[src/rtl/dl_pkg.sv]
// Shared register-file definitions: index width, register count and index type.
package dl_pkg;

    localparam int REG_IDX_W = 5;
    localparam int NUM_REGS  = 32;

    typedef logic [REG_IDX_W-1:0] reg_idx_t;

endpackage

[src/rtl/dl_mux32.sv]
// 32:1 word selector used by each register-file read port.
module dl_mux32
    import dl_pkg::*;
#(
    parameter int W = 32
) (
    input  logic [NUM_REGS-1:0][W-1:0] i_data,
    input  reg_idx_t                   i_sel,
    output logic [W-1:0]               o_data
);

    // Every 5-bit select value maps to a real input, so the output is never X.
    assign o_data = i_data[i_sel];

endmodule

[src/rtl/dl_regfile_2r1w.sv]
// 32-entry, 2-read/1-write integer register file with a per-entry pending
// (scoreboard) bit. Entry 0 reads as zero and is never pending.
module dl_regfile_2r1w
    import dl_pkg::*;
#(
    parameter int                  NUM_BITS  = 32,
    parameter bit                  BYPASS    = 1'b1,
    parameter logic [NUM_BITS-1:0] RESET_VAL = '0
) (
    input  logic                clk,
    input  logic                rst_n,
    input  logic                wr_en,
    input  reg_idx_t            wr_addr,
    input  logic [NUM_BITS-1:0] wr_data,
    input  logic                rsv_en,
    input  reg_idx_t            rsv_addr,
    input  reg_idx_t            rd0_addr,
    output logic [NUM_BITS-1:0] rd0_data,
    output logic                rd0_pend,
    input  reg_idx_t            rd1_addr,
    output logic [NUM_BITS-1:0] rd1_data,
    output logic                rd1_pend
);

    logic [NUM_BITS-1:0] r_mem [1:NUM_REGS-1];
    logic [NUM_REGS-1:1] r_pend;

    logic [NUM_REGS-1:0][NUM_BITS-1:0] w_mem_flat;
    logic [NUM_REGS-1:0]               w_pend_flat;
    logic [NUM_BITS-1:0]               w_rd0_stored;
    logic [NUM_BITS-1:0]               w_rd1_stored;
    logic                              w_wr_live;
    logic                              w_rsv_live;
    logic                              w_byp0;
    logic                              w_byp1;

    // Writes and reservations to x0 are dropped here so storage never holds entry 0.
    assign w_wr_live  = wr_en  && (wr_addr  != '0);
    assign w_rsv_live = rsv_en && (rsv_addr != '0);

    // Storage and scoreboard update; a reserve is applied after the write so a
    // same-index write+reserve leaves the entry pending for the new producer.
    always_ff @(posedge clk or negedge rst_n) begin
        if (!rst_n) begin
            for (int i = 1; i < NUM_REGS; i++) begin
                r_mem[i] <= RESET_VAL;
            end
            r_pend <= '0;
        end else begin
            if (w_wr_live) begin
                r_mem[wr_addr]  <= wr_data;
                r_pend[wr_addr] <= 1'b0;
            end
            if (w_rsv_live) begin
                r_pend[rsv_addr] <= 1'b1;
            end
        end
    end

    // Present all 32 entries to the selectors with entry 0 tied to zero.
    always_comb begin
        w_mem_flat[0] = '0;
        for (int i = 1; i < NUM_REGS; i++) begin
            w_mem_flat[i] = r_mem[i];
        end
    end

    assign w_pend_flat = {r_pend, 1'b0};

    dl_mux32 #(.W(NUM_BITS)) u_mux_rd0 (
        .i_data (w_mem_flat),
        .i_sel  (rd0_addr),
        .o_data (w_rd0_stored)
    );

    dl_mux32 #(.W(NUM_BITS)) u_mux_rd1 (
        .i_data (w_mem_flat),
        .i_sel  (rd1_addr),
        .o_data (w_rd1_stored)
    );

    // Forward the in-flight write to a matching read port; the write clears the
    // pending bit, so a forwarded read is never pending even if a reserve is
    // issued to the same index in this cycle.
    assign w_byp0 = BYPASS && w_wr_live && (wr_addr == rd0_addr);
    assign w_byp1 = BYPASS && w_wr_live && (wr_addr == rd1_addr);

    assign rd0_data = w_byp0 ? wr_data : w_rd0_stored;
    assign rd0_pend = w_byp0 ? 1'b0    : w_pend_flat[rd0_addr];
    assign rd1_data = w_byp1 ? wr_data : w_rd1_stored;
    assign rd1_pend = w_byp1 ? 1'b0    : w_pend_flat[rd1_addr];

endmodule

[config.mk]
export PLATFORM = asap7
export DESIGN_NAME = dl_regfile_2r1w
export DESIGN_NICKNAME = d
export VERILOG_FILES = /design/src/rtl/dl_pkg.sv /design/src/rtl/dl_mux32.sv /design/src/rtl/dl_regfile_2r1w.sv
export SDC_FILE = /design/constraint.sdc
export NUM_CORES = 2
export LEC_CHECK = 0
export BUFFER_PORTS_ARGS = -buffer_cell BUFx2_ASAP7_75t_R
export CAP_MARGIN = 15
export CORE_AREA = 1 1 39.5 39.7
export CORNER = TC
export CTS_CLUSTER_DIAMETER = 15
export CTS_CLUSTER_SIZE = 20
export DETAILED_ROUTE_END_ITERATION = 8
export DIE_AREA = 0 0 40.5 40.7
export HOLD_SLACK_MARGIN = 3.0
export PLACE_DENSITY = 0.94
export SETUP_SLACK_MARGIN = 50.0
export SLEW_MARGIN = 20
export SYNTH_ARGS = -nofsm -noshare
export SYNTH_HDL_FRONTEND = slang
export SYNTH_SLANG_ARGS = --single-unit
export TNS_END_PERCENT = 30
[constraint.sdc]
# times in ps, capacitances in fF
create_clock -name clk -period 390 [get_ports clk]
set_input_delay 39 -clock clk [delete_from_list [all_inputs] [get_ports clk]]
set_output_delay 39 -clock clk [all_outputs]
set_load 10 [all_outputs]
Word-level counts from Yosys, hierarchy flattened
Index checks and enable logic that the tools add are counted.
{ "totals": {"reg_bits": 1023, "input_bits": 56, "out_inout_bits": 66, "elab_cells": 76} }
{ "classes": {"magnitude_cmp": 8, "eq_ne": 2, "mux": 21, "bitwise_logic": 4, "n_reduce_logical": 9} }
{ "ops": {"columns": ["operator", "count"], "rows": [
  ["992-bit bitwise mux", 1],
  ["32-bit binary-select mux with 5-bit select", 2],
  ["32-bit demux with 5-bit select", 1],
  ["32-bit 2-to-1 mux", 5],
  ["31-bit 2-to-1 mux", 2],
  ["31-bit bitwise AND", 1],
  ["31-bit NOT", 1],
  ["31-bit OR", 1],
  ["5-bit by 6-bit < comparator with 1-bit output, second input constant", 4],
  ["1-bit binary-select mux with 5-bit select", 2],
  ["1-bit demux with 5-bit select", 2],
  ["5-bit == test", 2],
  ["5-bit by 1-bit greater-or-equal comparator with 1-bit output, second input constant", 2],
  ["5-bit nonzero test", 2],
  ["1-bit logical AND", 7],
  ["6-bit greater-or-equal comparator, second input constant", 1],
  ["6-bit by 1-bit < comparator with 1-bit output, second input constant", 1],
  ["1-bit 2-to-1 mux", 6],
  ["5-bit NOT with 6-bit output", 1]
]} }

Depth between registers and ports, before layout
{ "logic_depth": {"ltp_word": 9, "depth_mapped": 9, "ltp_nobuf": 6} }

Hierarchy
Synthesis repeated with hierarchy kept, for this count alone.
{ "unflattened": {"cells_unflattened": 8006, "area_unflattened_um2": 989.895} }
{ "by_module_without_submodules": {"columns": ["module", "n_inst", "cells_per_inst", "area_per_inst_um2", "seq_area_each_um2"], "rows": [
  ["dl_regfile_2r1w", 1, 4742, 671.788, 387.799],
  ["dl_mux32", 2, 1632, 159.053, 0.000]
]} }

Worst setup path after synthesis
Ideal clock, no wire load.
{ "synth_path": {"path_kind": "input to output", "start": "input rd1_addr[0]", "end": "output rd1_data[30]", "arrival_ps": 298.4, "t_required_ps": 351.0, "setup_slack_ps": 52.6, "cell_stages": 8, "n_path_buf": 4, "cell_sequence": "BUFx6f BUFx3 BUFx2 BUFx2 OA211x2 OR4x1 AO21x1 AO32x1"} }
{ "synth_between": {"elab_chain_cells": 3, "word_cells_on_any_way": 5, "cone_classes": "1 x eq/ne; 3 x mux; 1 x reduce/logical"} }
{ "synth_rtl": {"columns": ["element", "line_no", "source"], "rows": [
  ["start, declared", "dl_regfile_2r1w.sv:20", "input reg_idx_t rd1_addr,"],
  ["32-bit binary-select mux with 5-bit select or 5-bit == test (tied branches)", "dl_mux32.sv:13, dl_regfile_2r1w.sv:86", null],
  ["32-bit 2-to-1 mux (implied by the code) or 1-bit logical AND (tied branches)", "dl_mux32.sv:13, dl_regfile_2r1w.sv:86", null],
  ["32-bit 2-to-1 mux *", "dl_regfile_2r1w.sv:90", "assign rd1_data = w_byp1 ? wr_data : w_rd1_stored;"],
  ["end, declared", "dl_regfile_2r1w.sv:21", "output logic [NUM_BITS-1:0] rd1_data,"]
]} }
Every way passes the cells marked *; elsewhere a longest branch is shown, timed or not. The select of a mux whose other input is x is not followed.

Final worst setup path
{ "layout_path": {"start": "register r_mem[787] (netlist bit)", "end": "output rd0_data[19]"} }
{ "layout_between": {"elab_chain_cells": 3} }
{ "layout_rtl": {"columns": ["element", "line_no", "source"], "rows": [
  ["start, declared", "dl_regfile_2r1w.sv:25", "logic [NUM_BITS-1:0] r_mem [1:NUM_REGS-1];"],
  ["start signal, assigned by index", "dl_regfile_2r1w.sv:51", "r_mem[wr_addr] <= wr_data;"],
  ["32-bit binary-select mux with 5-bit select", "dl_mux32.sv:13", "assign o_data = i_data[i_sel];"],
  ["32-bit 2-to-1 mux (implied by the code)", "dl_mux32.sv:13", null],
  ["32-bit 2-to-1 mux", "dl_regfile_2r1w.sv:88", "assign rd0_data = w_byp0 ? wr_data : w_rd0_stored;"],
  ["end, declared", "dl_regfile_2r1w.sv:18", "output logic [NUM_BITS-1:0] rd0_data,"]
]} }
Every way passes these cells. The select of a mux whose other input is x is not followed.

==> summary.txt <==
Floorplan
  – # IOs: 122
  – Num rows: 143
  – Die W: 40.5 um
  – Core area: 1480 um^2
  – DIE AREA: 1650 um^2
  – Die H: 40.7 um
  – Initial Util: 0.633

Setup path
  – Arr. time, crit path: 415 ps
  – Worst setup EP type: primary output
  – CP bufs+invs: 2
  – Setup CP Type: flip-flop to primary output
  – Type of origin of the critical path: flip-flop
  – CP max-delay cell: DFFASRHQNx1
  – CP Cell Sequence: BUFx3 > NAND2x1 > OA211x2 > OR3x1 > AO33x2 > AND2x4 > AO22x2 > BUFx6f
  – Crit path max-delay family: compound AO/OA/AOI/OAI gates
  – Worst path max stage delay: 64 ps
  – Critical-path maximum fanout: 2
  – Worst endpoint required time: 351 ps

Route
  – M3 wire len: 13700 um
  – M4 WL: 6780 um
  – DR pass1 iterations: 7
  – DR vias: 77600
  – Wl on M2: 6110 um
  – Antenna Nets Post-Route: 0
  – Wire per inst: 3.32 um
  – DRC Markers: 0
  – Iteration-0 DRC Markers: 3282
  – Final wirelength: 28400 um
  – Vias per cell: 9.07

Timing
  – Final setup margin: -63.7 ps
  – Crit path time final: 454 ps
  – Fmax: 2200 MHz
  – Clk_skew: 0 ps
  – Final worst-path cycle share: 1.16
  – Final hold vios: 0
  – Final setup viols: 66
  – Setup Total Neg Slack: -2962 ps
  – Worst-margin pin slew: 306 ps
  – Rel. slew slack: 0.0448
  – RSZ-0062 raised after global routing: true
  – Pins over their slew limit: 0

Layout
  – Fillers: 5910
  – Sequential Area: 388 um^2
  – Commonest cells after routing, fill and taps aside: AO21x1, NOR2x1, DFFASRHQNx1, TIEHIx1, OA211x2
  – Area of the multi-input gates: 474 um^2
  – Antenna fix cells: 0
  – Commonest non-fill, non-tap cell in the layout: AO21x1
  – Layout cell share with drive strength beyond 1: 0.253
  – Nets: 8246
  – Area grow syn2layout: 10.5%

Synth
  – Ys async rst share: 1.00
  – Avg Inst Size Synth: 0.132 um^2
  – Post-Syn Instances: 7110
  – Top FF cell, synth: DFFASRHQNx1
  – Yosys warns: 1
  – Cell area after synthesis: 939 um^2
  – Synth unique cells: 35
  – Synth Register Bits: 1023
  – Post-synthesis sequential area ratio: 0.413

Clock tree
  – Sink Count: 1023
  – Clock Tree Buf Depth: 3
  – Clock transition at path regs: 16 ps
  – CTS root buffer: BUFx8
  – CTS tree: built
  – Skew-Pair Late Insertion Delay: 121 ps
  – TritonCTS buffer count: 57
  – H-tree levels: 2

Placed design
  – Dpl hpwl: 17600 um
  – Port-buffer cells: 121
  – Placer congestion estimate: 0.644
  – Pre-CTS setup slack: -8.99 ps

Power and ir drop
  – Power Density: 9990 nW/um^2
  – Peak supply drop: 0.00495 V
  – Leakage: 697 nW

Global routing
  – Grt ovf: 0
  – Largest net degree at the start of global routing: 136
  – First-pass GRT wire length: 40600 um
  – Vias in the first global route: 67900
  – Tot GR Track Use: 0.198

Outcome
  – Status: complete, but fails checks
  – Failing checks: negative setup slack

Job
  – Max-cap viol count: 0

Worst hold path
  – Min-Delay Path Class: primary input to flip-flop
[sequential cells by signal (all words and copies together) (netlist names)]
| name | cells |
|---|---|
| r_mem | 992 |
| r_pend | 31 |
[per-stage QoR]
step	cells	total power, mW	utilization	hold WS [ps]	cell area [um^2]
6_report	8550	10.4	0.699	8.99	1040
5_1_grt	8550	10.6	0.699	5.94	1040
4_1_cts	8514	10.2	0.697	3.11	1030
3_5_place_dp	8288	8.03	0.672	51.3	997
3_3_place_gp	8288	7.93	0.672	54.5	997
2_1_floorplan	8132	7.48	-	17.8	984
[what timing repair did]
item	CTS	global route
hold endpoints to repair	1369	0
hold buffers	123	0
pin swaps	113	57
setup buffers	42	36
endpoints found under the setup margin	66	66
gates resized for setup	215	1
[cell type report]
cell class | count | area share
multi-input combinational | 4878 | 0.457
sequential | 1023 | 0.374
timing repair buffer | 740 | 0.0778
tie | 1023 | 0.0431
inverter | 467 | 0.0199
clock buffer | 57 | 0.0169
tap | 358 | 0.0101
clock inverter | 4 | 0.00153
[path summary, 6_finish.rpt]
kind                                end  startpoint  slack [ps]  cells past startpoint
setup / recovery           rd0_data[19]  r_mem[787]         -64                      8
hold / removal               r_mem[104]  wr_data[8]           9                      3
setup reg to reg             r_mem[778]  r_mem[778]         219                      5
hold reg to reg              r_pend[17]  r_pend[17]          59                      1
max in group asynchronous    r_mem[212]       rst_n         174                      6
min in group asynchronous    r_mem[717]       rst_n          17                      5
[worst reg2reg max path: cells and delay by family, from the launching register on]
| kind | cells | stage delay, ps |
|---|---|---|
| flip-flops | 1 | 64 |
| buffers and inverters | 3 | 61 |
| AO/OA/AOI/OAI | 1 | 20 |
| AND/OR/NAND/NOR | 1 | 10 |
[Yosys cell counts (19+ instances only)]
master / count / area, um^2
AO32x1: 32 / 3.73
NAND2x1: 729 / 63.8
BUFx4f: 19 / 2.22
OAI22x1: 31 / 4.52
AO33x2: 64 / 9.33
DFFASRHQNx1: 1023 / 388
AND2x2: 260 / 22.7
BUFx3: 103 / 9.01
OA21x2: 92 / 9.39
NOR2x1: 1057 / 92.5
AO22x2: 32 / 4.67
OR2x2: 44 / 3.85
AO21x1: 1287 / 113
OR3x1: 145 / 12.7
AOI211x1: 42 / 7.35
INVx1: 465 / 20.3
AO221x1: 64 / 9.33
BUFx2: 606 / 44.2
AOI22x1: 64 / 9.33
OA211x2: 756 / 88.2
OR4x1: 133 / 13.6
[routing by layer]
metal,GRT usage,part of all wire
M5,0.0696,0.060
M2,0.411,0.22
M3,0.409,0.48
M7,0.00134,0.00056
M4,0.0867,0.24
M6,0.0000743,0.0036
[kinds of logic after synthesis]
group / Yosys count / synth area share
other: 1 / 0.0000466
xor gates and xnor gates: 10 / 0.00171
AOI/OAI and AO/OA: 2468 / 0.276
buffers and inverters: 1208 / 0.0832
DFF: 1023 / 0.413
and+or+nand+nor: 2400 / 0.226
[report_power, final]
part	leakage, nW	switching (mW)	internal, mW
Clock	29.4	1.11	0.984
Combinational	479	1.69	1.93
Sequential	189	0.795	3.86
Total	697	3.60	6.77
Power figures use the tool's default switching activity.
